## src/rtl/alu_op_driver.sv

```systemverilog
// alu_op_driver: command-side initiator for the 8-bit combinational ALU.
// Registers operands/select toward the ALU, captures result and flags one
// cycle later, and returns them over a valid/ready response channel.
// Keeps an accumulator for chained operations and a completed-op counter.
// Optional build macro ALU_OP_DRIVER_CHECK_EN adds a golden-model checker
// with a sticky mismatch flag (chk_err) and the select of the first miss.
module alu_op_driver #(
    parameter int unsigned DATA_W = 8,
    parameter int unsigned CNT_W  = 16
) (
    input  logic              clk,
    input  logic              rst,
    input  logic              cmd_valid,
    output logic              cmd_ready,
    input  logic [DATA_W-1:0] cmd_a,
    input  logic [DATA_W-1:0] cmd_b,
    input  logic [2:0]        cmd_sel,
    input  logic              cmd_use_acc,
    output logic [DATA_W-1:0] alu_a,
    output logic [DATA_W-1:0] alu_b,
    output logic [2:0]        alu_sel,
    input  logic [DATA_W-1:0] alu_out,
    input  logic              alu_carry,
    input  logic              alu_zero,
    output logic              rsp_valid,
    input  logic              rsp_ready,
    output logic [DATA_W-1:0] rsp_data,
    output logic              rsp_carry,
    output logic              rsp_zero,
    output logic [DATA_W-1:0] acc,
    output logic [CNT_W-1:0]  op_count
`ifdef ALU_OP_DRIVER_CHECK_EN
    ,
    output logic              chk_err,
    output logic [2:0]        chk_err_sel
`endif
);

    typedef enum logic [1:0] {
        IDLE = 2'd0,
        EXEC = 2'd1,
        RESP = 2'd2
    } state_t;

    state_t state;
    state_t next_state;

    logic cmd_fire;
    logic exec_cap;
    logic rsp_fire;

    // State register; reset returns to IDLE and drops any in-flight op.
    always_ff @(posedge clk) begin
        if (rst) begin
            state <= IDLE;
        end else begin
            state <= next_state;
        end
    end

    // Next-state and handshake decode; cmd_ready depends on state only.
    always_comb begin
        next_state = state;
        cmd_ready  = 1'b0;
        cmd_fire   = 1'b0;
        exec_cap   = 1'b0;
        rsp_fire   = 1'b0;
        case (state)
            IDLE: begin
                cmd_ready = 1'b1;
                if (cmd_valid) begin
                    cmd_fire   = 1'b1;
                    next_state = EXEC;
                end
            end
            EXEC: begin
                exec_cap   = 1'b1;
                next_state = RESP;
            end
            RESP: begin
                if (rsp_valid && rsp_ready) begin
                    rsp_fire   = 1'b1;
                    next_state = IDLE;
                end
            end
            default: begin
                next_state = IDLE;
            end
        endcase
    end

    // ALU operand registers; they only change on an accepted command so the
    // combinational ALU inputs stay quiet outside EXEC.
    always_ff @(posedge clk) begin
        if (rst) begin
            alu_a   <= '0;
            alu_b   <= '0;
            alu_sel <= '0;
        end else if (cmd_fire) begin
            alu_a   <= cmd_use_acc ? acc : cmd_a;
            alu_b   <= cmd_b;
            alu_sel <= cmd_sel;
        end
    end

    // Result capture at the end of EXEC; accumulator follows the ALU output.
    always_ff @(posedge clk) begin
        if (rst) begin
            rsp_data  <= '0;
            rsp_carry <= 1'b0;
            rsp_zero  <= 1'b0;
            acc       <= '0;
        end else if (exec_cap) begin
            rsp_data  <= alu_out;
            rsp_carry <= alu_carry;
            rsp_zero  <= alu_zero;
            acc       <= alu_out;
        end
    end

    // Response valid and completed-op counter (wraps silently).
    always_ff @(posedge clk) begin
        if (rst) begin
            rsp_valid <= 1'b0;
            op_count  <= '0;
        end else begin
            if (exec_cap) begin
                rsp_valid <= 1'b1;
            end else if (rsp_fire) begin
                rsp_valid <= 1'b0;
                op_count  <= op_count + CNT_W'(1);
            end
        end
    end

`ifdef ALU_OP_DRIVER_CHECK_EN
    logic [DATA_W:0]   gold_wide;
    logic [DATA_W-1:0] gold_data;
    logic              gold_carry;
    logic              gold_zero;
    logic              chk_miss;

    // Reference ALU evaluated on the registered operands; the extra top bit
    // carries add carry-out / subtract borrow and is zero for all other ops.
    always_comb begin
        gold_wide = '0;
        case (alu_sel)
            3'b000:  gold_wide = {1'b0, alu_a} + {1'b0, alu_b};
            3'b001:  gold_wide = {1'b0, alu_a} - {1'b0, alu_b};
            3'b010:  gold_wide = {1'b0, alu_a & alu_b};
            3'b011:  gold_wide = {1'b0, alu_a | alu_b};
            3'b100:  gold_wide = {1'b0, alu_a ^ alu_b};
            3'b101:  gold_wide = {1'b0, ~alu_a};
            3'b110:  gold_wide = {1'b0, alu_a << 1};
            default: gold_wide = {1'b0, alu_a >> 1};
        endcase
        gold_data  = gold_wide[DATA_W-1:0];
        gold_carry = gold_wide[DATA_W];
        gold_zero  = (gold_data == '0);
        chk_miss   = exec_cap && ((gold_data != alu_out) ||
                                  (gold_carry != alu_carry) ||
                                  (gold_zero != alu_zero));
    end

    // Sticky error flag; only the first mismatching select is recorded.
    always_ff @(posedge clk) begin
        if (rst) begin
            chk_err     <= 1'b0;
            chk_err_sel <= '0;
        end else if (chk_miss && !chk_err) begin
            chk_err     <= 1'b1;
            chk_err_sel <= alu_sel;
        end
    end
`endif

endmodule

```

## config.mk

```make
export PLATFORM = ihp-sg13g2
export DESIGN_NAME = alu_op_driver
export DESIGN_NICKNAME = d
export VERILOG_FILES = /design/src/rtl/alu_op_driver.sv
export SDC_FILE = /design/constraint.sdc
export NUM_CORES = 1
export LEC_CHECK = 0
export BUFFER_PORTS_ARGS = -buffer_cell sg13g2_buf_4
export CAP_MARGIN = 15
export CORE_MARGIN = 20
export CORE_UTILIZATION = 45
export CTS_BUF_LIST = sg13g2_buf_4 sg13g2_buf_8
export CTS_CLUSTER_SIZE = 4
export DETAILED_ROUTE_END_ITERATION = 7
export PLACE_DENSITY_LB_ADDON = 0.2
export RECOVER_POWER = 100
export SYNTH_ARGS = -nofsm -noshare
export SYNTH_HDL_FRONTEND = slang
export SYNTH_SLANG_ARGS = --single-unit
```

## constraint.sdc

```tcl
create_clock -name clk -period 1.6 [get_ports clk]
set_input_delay 0.24 -clock clk [delete_from_list [all_inputs] [get_ports clk]]
set_output_delay 0.24 -clock clk [all_outputs]
set_load 0.02 [all_outputs]
```

-- After elaboration in Yosys (flattened, before gate mapping)
Index checks and enable logic that the tools add are counted.
- bits in registers: 48
- input port bits: 34
- output and inout bits: 55
- logic and storage cells: 32
- $add $sub $neg: 1
- equal/unequal tests: 4
- multiplexer cells: 12
- bitwise logic cells: 1
- reduce and logical (&&, ||, !) cells: 5
- operators with widths (cell ; number):
    $add 16x1->16 const B ; 1
    $mux 1 ; 8
    $mux 8 ; 1
    $pmux 2 s3 ; 1
    $mux 2 ; 2
    $ne 2x2->1 const B ; 2
    $reduce_and 2->1 ; 2
    $eq 2x1->1 const B ; 1
    $eq 2x2->1 const B ; 1
    $logic_not 2->1 ; 1
    $reduce_bool 2->1 ; 1
    $logic_and 1x1->1 ; 1
    $not 1->1 ; 1

-- Longest topological paths before layout
Gate-level depths: netlist of the first run.
- depth after elaboration: 5
- mapped depth: 6
- gate-level depth less buffers: 4

-- Worst setup path after synthesis of the first run
No wires, ideal clock.
- kind: reg-to-reg
- from: register op_count[6]
- to: register op_count[15]
- setup time: 0.122 ns
- arrival: 0.966 ns
- required time: 1.478 ns
- setup slack: 0.512 ns
- cell stages (with the launch flop): 6
- buffers on the path: 1
- period minus slack after synthesis: 1.088 ns
- cells stage by stage: dfrbpq_1 and3_1 nand4_1 buf_1 nor4_2 mux2_1
- longest elaborated chain between the ends: 1
- RTL lines (what ; line ; text):
    start: declaration ; 31 ; output logic [CNT_W-1:0] op_count
    start signal: assignment ; 131 ; op_count <= op_count + CNT_W'(1);
    $add 16x1->16 ; 131 ;
Every way passes these cells.
A chain may end at the register's enable or synchronous reset.

-- Worst setup path after layout of the first run
- from: register state[1]
- to: register op_count[15]
- longest elaborated chain between the ends: 4
- elaborated cells between the ends (all ways): 6
- classes of those cells: 2 x eq/ne; 2 x mux; 1 x bitwise; 1 x reduce/logical
- RTL lines (what ; line ; text):
    start: declaration ; 45 ; state_t state;
    start signal: assignment ; 57 ; state <= next_state;
    $eq 2x1->1 ; 68 ; case (state)
    $mux 1 ; 68 ;
    $not 1->1 (no source line) ; -- ;
    $reduce_and 2->1 (no source line) * ; -- ;
Mark *: on every way between the ends. The rest lies on a longest branch, timed or not.

==> results of run 1 <==
logic make-up (layout without fill, tap and decap cells):
kind of cell,Yosys count,after routing,synth area share
DFF,48,48,0.5567
xor gates and xnor gates,5,5,0.01718
and+or+nand+nor,117,117,0.2358
buffers and inverters,31,120,0.05326
AOI/OAI and AO/OA,37,37,0.07947
other,1,48,0.001718
muxes,13,13,0.05584
state kept, by name, indices dropped and copies added, names as in the netlist:
| signal | count |
|---|---|
| op_count | 16 |
| acc | 8 |
| alu_a | 8 |
| alu_b | 8 |
| alu_sel | 3 |
| state | 2 |
| rsp_carry | 1 |
| rsp_valid | 1 |
| rsp_zero | 1 |
cells in the final DEF (no fill, tap or decap), drive strengths merged:
cell	count
nor4	2
and2	4
nand4	6
nor2	30
nor2b	5
nand2	47
nor3	11
a21oi	29
and3	1
nand3	2
xor2	3
o21ai	8
and4	1
mux2	13
dfrbpq	48
tiehi	48
buf	113
xnor2	2
nand2b	2
or3	6
inv	7
worst paths after layout:
| kind | start | end | slack, ns | cells past startpoint |
|---|---|---|---|---|
| worst max-delay path | state[1] | op_count[15] | 0.23 | 4 |
| worst min-delay path | rst | acc[0] | 0.16 | 2 |
| worst max register to register | state[1] | op_count[15] | 0.23 | 4 |
| worst min register to register | alu_b[7] | alu_b[7] | 0.30 | 2 |
power groups by stage:
| stage | registers [mW] | clock network (mW) | logic [mW] |
|---|---|---|---|
| after floorplan | 1.75 | 0 | 0.110 |
| after global placement | 1.73 | 0 | 0.275 |
| after detailed placement | 1.73 | 0 | 0.279 |
| after CTS | 1.71 | 0.475 | 0.280 |
| after global routing | 1.71 | 0.516 | 0.267 |
| final | 1.70 | 0.453 | 0.240 |
cell type report:
class,count,area [um^2],share of cell area
clock buffers,9,130.6,0.02385
flip-flops and latches,48,2351,0.4293
tie cells,48,348.4,0.06360
repair buffers,104,994.3,0.1815
inverters,7,38.10,0.006956
multi-input cells,172,1615,0.2948
routing by layer:
metal	GRT usage	part of all wire
Metal3	0.1006	0.42
Metal5	0	0.00034
Metal2	0.1787	0.56
Metal4	0	0.017
per-stage QoR:
stage                     worst slack [ns]  instance area (um^2)  std cells
after floorplan                     0.5120                  4565        299
after global placement              0.3311                  5772        379
after detailed placement            0.2762                  5772        379
after CTS                           0.2758                  5902        388
after global routing                0.1010                  5478        388
final                               0.2328                  5478        388
==> metrics.cfg, run 1 <==
[layout]
drive_above_1_share=0.1134
n_fill_cell=490
n_antenna_cell=0
nets=424
synthToLayoutAreaGrowth_pct=29.68
utilization=0.6258

[route]
metal4WireLength_um=150
dr_wl_metal3_um=3733
final_antenna_net_count=0
dr.first_iter.drc_count=71
vias=1974
post_drt_wl_per_cell_um=22.70
routed_via_density=5.088
drt-total-wl_um=8807
drc=0
dr.pass1.iters=4
wl_metal2_um=4918

[clock_tree]
cts.repair.resized=0
clk_path_buf_depth=2
hold_buffers=0
clock_sinks=48
cts_buffers=9
clk_latency_ns=0.22
cts_tree=built
htreeDepth=3
cts.clk_slew.worst_paths_ns=0.04
ctsRootBufferMaster=buf_4
post_cts.repair.setup_buffers=0

[timing]
setup_tns_ns=0
max_slew.worst_pin.slew_ns=0.3566
worst_clock_skew_ns=0.003778
hold_viol=0
fmax_ghz=0.7314
relSlewSlack=0.8578
rsz0062_at_grt=no
setup_viol=0
drv_fanout=0
period_needed_ns=1.367
report.final.slew_viol_count=0
final_min_period_over_clock_period=0.8545
whs_ns=0.1626

[critical_path]
crit_type=reg -> reg
crit_slowest_cell=nand3_1
endpoint_kind=flip-flop
path_delay_family=simple AND/OR/NAND/NOR gates
cp_data_arrival_time_ns=1.48
cp_cell_sequence=nor2b_1 > nand3_1 > nor4_1 > mux2_1
start_kind=flip-flop
required_ns=1.71
slowest_delay_ns=0.33
path_buf_inv=0
crit_fanout=7

[pwr]
ir_drop_mv=5.851
switching_share=0.1696
powerDensity_mw_per_mm2=437.5
pwr-share-comb=0.100
p_clk_frac=0.189
p_int_mw=1.990
p_seq_frac=0.711
p_total_mw=2.397
switchingPower_mw=0.4065
p_leak_nw=223.3

[synthesis]
syn_inst=252
synth_most_common_cell=dfrbpq_1
yosysWarnings=1
synth_ff_type=dfrbpq_1
synthTopCellsByArea=dfrbpq_1 (56%), nand2_1 (8.1%), a21oi_1 (6.2%), mux2_1 (5.6%), nor2_1 (5.2%)
ys_ff_latch=48
synth_top_area_share=0.5567
syn_avg_cell_area_um2=16.76
synth_top_area_cell=dfrbpq_1
synth_area_mm2=0.004224
synth_common_cells=dfrbpq_1 (48), nand2_1 (47), nor2_1 (30)
yosysSeqAreaShare=0.5567
ys_types=25

[job]
max_cap_viol_count=0

[placed_design]
dp_hpwl_um=7314
gp_congestion=0.5489
numPortBuffers=88

[worst_hold_path]
hold_class=in -> reg

[global_routing]
grt_use_total=0.06736
gr-total-overflow=0
grt_max_degree=9
grt_pass1_wl_um=14120
first_global_vias=2114
antenna_found_initial=0

[die]
io_pins=89
core_region_area_mm2=0.008753
rows=24
die_y_um=136.9
initial_core_util=0.4826
die_area_mm2=0.01874
tap-cell-count=0
die_w_um=136.9

[run_status]
outcome=finished, final reports clean

Note: power is estimated with default switching activity, not from simulation.
==> inputs of run 2 (changes only) <==
--- a/config.mk
+++ b/config.mk
@@ -8,7 +8,7 @@
 export BUFFER_PORTS_ARGS = -buffer_cell sg13g2_buf_4
 export CAP_MARGIN = 15
 export CORE_MARGIN = 20
-export CORE_UTILIZATION = 45
+export CORE_UTILIZATION = 30
 export CTS_BUF_LIST = sg13g2_buf_4 sg13g2_buf_8
 export CTS_CLUSTER_SIZE = 4
 export DETAILED_ROUTE_END_ITERATION = 7
==> run 2 against run 1 <==
Effect of this change: sequential share of layout area decreased by 0.057 points; global-route usage decreased by 1.7 points; die area increased by 34%; fmax increased by 8.9%; sequential power about the same; largest cell class unchanged; setup slack improved by 0.11 ns.
==> metrics.cfg, run 2 (same netlist as run 1, synthesis figures left out) <==
[route]
post_drt_wl_per_cell_um=23.71  ; +4.5%
drt-total-wl_um=9200  ; +4.5%
wl_metal2_um=5130  ; +4.3%
dr_wl_metal3_um=4067  ; +8.9%
dr.first_iter.drc_count=49  ; -31%
drc=0  ; unchanged
dr.pass1.iters=4  ; unchanged
final_antenna_net_count=0  ; unchanged
metal4WireLength_um=2  ; -99%
vias=1945  ; -1.5%
routed_via_density=5.013  ; -1.5%

[critical_path]
crit_type=reg -> reg
required_ns=1.72  ; about the same
endpoint_kind=flip-flop
start_kind=flip-flop
r2r_cells=4  ; unchanged
ff2ff_setup_slack_ns=0.34  ; +0.11 ns
timing.rr.start=state[1]
cp_data_arrival_time_ns=1.37  ; -0.11 ns
crit_fanout=7  ; unchanged
rr_endpoint=op_count[13]

[die]
die_y_um=158.7  ; +16%
core_region_area_mm2=0.01339  ; +53%
tap-cell-count=0  ; unchanged
die_area_mm2=0.02517  ; +34%
initial_core_util=0.3154  ; -0.1671
io_pins=89  ; unchanged
die_w_um=158.7  ; +16%
rows=30  ; +25%

[timing]
setup_viol=0  ; unchanged
hold_viol=0  ; unchanged
relSlewSlack=0.8742  ; +0.01645
whs_ns=0.1644  ; +0.001839 ns
worst_clock_skew_ns=0.006156  ; +0.002378 ns
report.final.slew_viol_count=0  ; unchanged
max_slew.worst_pin.slew_ns=0.3154  ; -0.04124 ns
fmax_ghz=0.7963  ; +8.9%
period_needed_ns=1.256  ; -0.1113 ns
drv_fanout=0  ; unchanged
setup_tns_ns=0  ; unchanged
final_min_period_over_clock_period=0.7849  ; -0.06959
rsz0062_at_grt=no

[clock_tree]
post_cts.repair.setup_buffers=0  ; unchanged
clock_sinks=48  ; unchanged
cts.repair.resized=0  ; unchanged
clk_latency_ns=0.23  ; about the same
cts_tree=built
clk_path_buf_depth=2  ; unchanged
ctsRootBufferMaster=buf_4
cts.clk_slew.worst_paths_ns=0.05  ; about the same
cts_buffers=9  ; unchanged
htreeDepth=3  ; unchanged
hold_buffers=0  ; unchanged

[global_routing]
gr-total-overflow=0  ; unchanged
first_global_vias=2053  ; -2.9%
antenna_found_initial=0  ; unchanged
grt_pass1_wl_um=14130  ; about the same
grt_use_total=0.05055  ; -0.01680
grt_max_degree=9  ; unchanged

[layout]
multiInputGateArea_mm2=0.001618  ; +0.22%
fin_cells=388  ; unchanged
synthToLayoutAreaGrowth_pct=29.85
final_common_cell=buf_1
n_antenna_cell=0  ; unchanged
nets=424  ; unchanged
register_area_mm2=0.002351  ; unchanged
final_area_mm2=0.005485  ; +0.13%
n_fill_cell=890  ; +82%
top_register=op_count
drive_above_1_share=0.1211  ; +0.007732
final_cell_mix=buf_1 (69), dfrbpq_1 (48), tiehi (48), nand2_1 (47), buf_4 (42)
largest_reg_flops=16  ; unchanged

[worst_hold_path]
holdPathStages=2  ; unchanged
worstHoldStart=rst
whs_endpoint=acc[7]
hold_class=in -> reg

[pwr]
ir_drop_mv=10.06  ; +72%
switching_share=0.1722  ; +0.002548
p_seq_frac=0.708  ; -0.003
switchingPower_mw=0.4140  ; +1.9%
pwr-share-comb=0.100  ; about the same
powerDensity_mw_per_mm2=438.5  ; +0.21%
p_int_mw=1.990  ; about the same
p_leak_nw=506.7  ; +130%
p_clk_frac=0.192  ; +0.003

[placed_design]
placed_area_mm2=0.005777  ; about the same
numPortBuffers=88  ; unchanged
place_inst=379  ; unchanged
dp_hpwl_um=7598  ; +3.9%
gp_congestion=0.5650  ; +2.9%

[run_status]
outcome=finished, final reports clean

[job]
max_cap_viol_count=0  ; unchanged

[run 2: area by class of cell]
type                    instances  share of cell area
multi-input cells             172              0.2951
tie cells                      48             0.06351
repair buffers                104              0.1819
inverters                       7            0.006947
flip-flops and latches         48              0.4287
clock buffers                   9             0.02382
[run 2: stage by stage]
step                utilization  worst slack (ns)  total power [mW]
floorplan                     -            0.5120             1.861
global placement         0.4314            0.3167             2.007
detailed placement       0.4314            0.3050             2.011
CTS                      0.4412            0.3459             2.476
global route             0.4096            0.1726             2.505
finish                   0.4096            0.3442             2.405
[run 2: layer usage]
layer | global-route usage | vias up | part of all wire
Metal1 | - | 1090 | -
Metal3 | 0.08004 | 2 | 0.44
Metal5 | 0 | - | 0
Metal4 | 0 | 0 | 0.00022
Metal2 | 0.1277 | 853 | 0.56
[run 2: power groups by stage]
stage                     Sequential (mW)  Clock (mW)  Combinational (mW)
after floorplan                      1.75           0               0.110
after global placement               1.73           0               0.279
after detailed placement             1.73           0               0.282
after CTS                            1.71       0.487               0.283
after global routing                 1.70       0.533               0.267
final                                1.70       0.462               0.240
[run 2: critical path, cell delays in order (launching register included)]
cell and delay, ns:
dfrbpq_1 0.23, nor2b_2 0.20, nand3_1 0.28, nor4_1 0.24, mux2_1 0.20
[run 2: how the worst max path moves through the flow]
stage,start,endpoint,slack [ns],cells past startpoint
3_3_place_gp,rsp_ready,op_count[15],0.32,5
3_5_place_dp,rsp_ready,op_count[13],0.30,5
5_1_grt,state[1],op_count[13],0.17,4
4_1_cts,op_count[1],op_count[13],0.35,4
2_1_floorplan,op_count[6],op_count[15],0.51,5
6_report,state[1],op_count[13],0.34,4
==> inputs of run 3 (changes only) <==
--- a/config.mk
+++ b/config.mk
@@ -5,6 +5,7 @@
 export SDC_FILE = /design/constraint.sdc
 export NUM_CORES = 1
 export LEC_CHECK = 0
+export ABC_AREA = 1
 export BUFFER_PORTS_ARGS = -buffer_cell sg13g2_buf_4
 export CAP_MARGIN = 15
 export CORE_MARGIN = 20
==> constraint.sdc (replaced) <==
create_clock -name clk -period 1.3 [get_ports clk]
set_input_delay 0.195 -clock clk [delete_from_list [all_inputs] [get_ports clk]]
set_output_delay 0.195 -clock clk [all_outputs]
set_load 0.02 [all_outputs]
==> run 3 against run 2 <==
Effect of this change: first-iteration DRC count up 43%; sequential share of layout area about the same; global-route usage about the same; die area decreased by 4.9%; final area increased by 0.43%; setup slack lost 0.36 ns; critical endpoint is now op_count[15]; worst hold slack worse by 0.056 ns; sequential cell count is the same; critical path depth up 6; largest cell class unchanged; the run now ends with setup timing unresolved; core utilization up 3.0 points; final cell count is 4.9% higher.
==> metrics.cfg, run 3 <==
[run_status]
outcome=finished with violations
violations=setup timing

[clock_tree]
cts_buffers=9  ; unchanged
clk_path_buf_depth=2  ; unchanged
clk_latency_ns=0.23  ; about the same
htreeDepth=3  ; unchanged
clock_sinks=48  ; unchanged
ctsRootBufferMaster=buf_4
cts.clk_slew.worst_paths_ns=0.05  ; about the same
cts_tree=built

[timing]
final_min_period_over_clock_period=1.013  ; +0.2282
worst_clock_skew_ns=0.007083  ; +0.0009268 ns
drv_fanout=0  ; unchanged
period_needed_ns=1.317  ; +0.06117 ns
fin_ws_ns=-0.01701  ; -0.3612 ns
setup_viol=2  ; +2
max_slew.worst_pin.slew_ns=0.1994  ; -0.1160 ns
hold_viol=0  ; unchanged
report.final.slew_viol_count=0  ; unchanged
relSlewSlack=0.9205  ; +0.04625
whs_ns=0.1083  ; -0.05606 ns
fmax_ghz=0.7593  ; -4.6%
rsz0062_at_grt=yes

[placed_design]
numPortBuffers=88  ; unchanged
gp_congestion=0.5453  ; -3.5%
dp_slack_ns=-0.07229  ; -0.3773 ns
placed_area_mm2=0.005672  ; -1.8%
place_inst=389  ; +2.6%
dp_hpwl_um=7061  ; -7.1%

[synthesis]
yosysWarnings=1  ; unchanged
synth_top_area_share=0.5956  ; +0.03889
synth_ff_type=dfrbpq_1
yosysSeqAreaShare=0.5956  ; +0.03889
synth_area_mm2=0.003948  ; -6.5%
synth_most_common_cell=dfrbpq_1
syn_inst=243  ; -3.6%
ys_types=18  ; -28%
synth_common_cells=dfrbpq_1 (48), a21oi_1 (39), inv_1 (36)
synthTopCellsByArea=dfrbpq_1 (60%), a21oi_1 (9.0%), o21ai_1 (6.9%), inv_1 (5.0%), nor2_1 (3.7%)
synth_top_area_cell=dfrbpq_1
ys_ff_latch=48  ; unchanged
syn_avg_cell_area_um2=16.25  ; -3.1%

[layout]
fin_cells=407  ; +4.9%
final_cell_mix=buf_1 (78), tiehi (48), buf_4 (45), dfrbpq_1 (43), inv_1 (42)
synthToLayoutAreaGrowth_pct=39.52
top_register=op_count
n_fill_cell=823  ; -7.5%
nets=437  ; +3.1%
n_antenna_cell=0  ; unchanged
final_common_cell=buf_1
drive_above_1_share=0.1843  ; +0.06314
final_area_mm2=0.005509  ; +0.43%
largest_reg_flops=16  ; unchanged

[critical_path]
endpoint_kind=flip-flop
start_kind=flip-flop
crit_fanout=3  ; -4
cp_data_arrival_time_ns=1.43  ; +0.06 ns
crit_type=reg -> reg
required_ns=1.41  ; -0.31 ns

[worst_hold_path]
hold_class=in -> reg

[die]
tap-cell-count=0  ; unchanged
die_area_mm2=0.02394  ; -4.9%
core_region_area_mm2=0.01252  ; -6.5%
rows=29  ; -3.3%
initial_core_util=0.3153  ; about the same
die_y_um=154.7  ; -2.5%
io_pins=89  ; unchanged
die_w_um=154.7  ; -2.5%

[route]
dr.first_iter.drc_count=70  ; +43%
vias=1889  ; -2.9%
final_antenna_net_count=0  ; unchanged
routed_via_density=4.641  ; -7.4%
post_drt_wl_per_cell_um=20.89  ; -12%
dr.pass1.iters=4  ; unchanged
drc=0  ; unchanged
drt-total-wl_um=8504  ; -7.6%

[global_routing]
grt_use_total=0.05034  ; -0.0002131
grt_max_degree=9  ; unchanged
grt_pass1_wl_um=13090  ; -7.3%
antenna_found_initial=0  ; unchanged
gr-total-overflow=0  ; unchanged
first_global_vias=2007  ; -2.2%

[pwr]
p_total_mw=3.045  ; +27%
powerDensity_mw_per_mm2=552.8  ; +26%
p_leak_nw=453.2  ; -11%
ir_drop_mv=5.773  ; -43%

[job]
max_cap_viol_count=0  ; unchanged

## run 3: cell count changes in the layout (fill, tap and decap cells not counted), sizes merged, moves of 4 or more
cell   delta
inv      +36
nand2    -35
o21ai    +22
buf      +17
mux2     -13
a21oi    +10
nor2      -8
nor2b     +8
or3       -6
nor3      +5
and2      -4
## run 3: what timing repair did
action | CTS | global route
cloned | 0 | 0
hold buffers | 0 | 0
setup buffers | 0 | 4
gates resized for setup | 1 | 5
pin swaps | 0 | 4
endpoints found under the setup margin | 1 | 6
## run 3: cell families (layout without fill, tap and decap cells)
family	Yosys count	after routing	synth area share
AO/OA/AOI/OAI	69	69	0.1585
buffers and inverters	56	173	0.08732
flip-flops	48	48	0.5956
other	1	48	0.001838
AND/OR/NAND/NOR	69	69	0.1567
## run 3: through the flow
step                      utilization  setup TNS (ns)
after floorplan                     -        -0.08909
after global placement         0.4529        -0.02810
after detailed placement       0.4529         -0.1829
after CTS                      0.4661        -0.01767
after global routing           0.4399         -0.7362
final                          0.4399        -0.02356
## run 3: per-layer routing
| layer | vias to the layer above | track usage | wire length [um] |
|---|---|---|---|
| Metal5 | - | 0 | 0 |
| Metal4 | 0 | 0 | 15 |
| Metal3 | 6 | 0.08287 | 3977 |
| Metal2 | 792 | 0.1232 | 4510 |
| Metal1 | 1091 | - | - |
## run 3: power breakdown
| group | switching [mW] | total [mW] | internal (mW) |
|---|---|---|---|
| sequential | 0.0310 | 2.13 | 2.09 |
| combinational | 0.195 | 0.324 | 0.129 |
| clock | 0.327 | 0.596 | 0.269 |
## run 3: area by class of cell
type                    count  area, um^2  area share
repair buffers            121        1152      0.2092
multi-input cells         138        1277      0.2319
flip-flops and latches     48        2361      0.4285
clock inverters             6       32.66    0.005929
clock buffers               9       130.6     0.02372
tie cells                  48       348.4     0.06324
inverters                  37       206.8     0.03755
## run 3: path summary, 6_finish.rpt
check,start,to,slack [ns],cells after the start
setup / recovery,op_count[0],op_count[15],-0.02,10
hold / removal,rst,op_count[5],0.11,2
setup reg to reg,op_count[0],op_count[15],-0.02,10
hold reg to reg,alu_b[4],alu_b[4],0.29,2
## run 3: critical path, cell delays in order (launching register included)
cell	delay, ns
dfrbpq_2	0.19
nand2_2	0.06
nor2b_2	0.06
nand4_1	0.16
nor3_2	0.11
nand4_1	0.12
buf_2	0.12
nor3_2	0.10
nand3_1	0.14
nand2b_2	0.05
nor2b_2	0.09
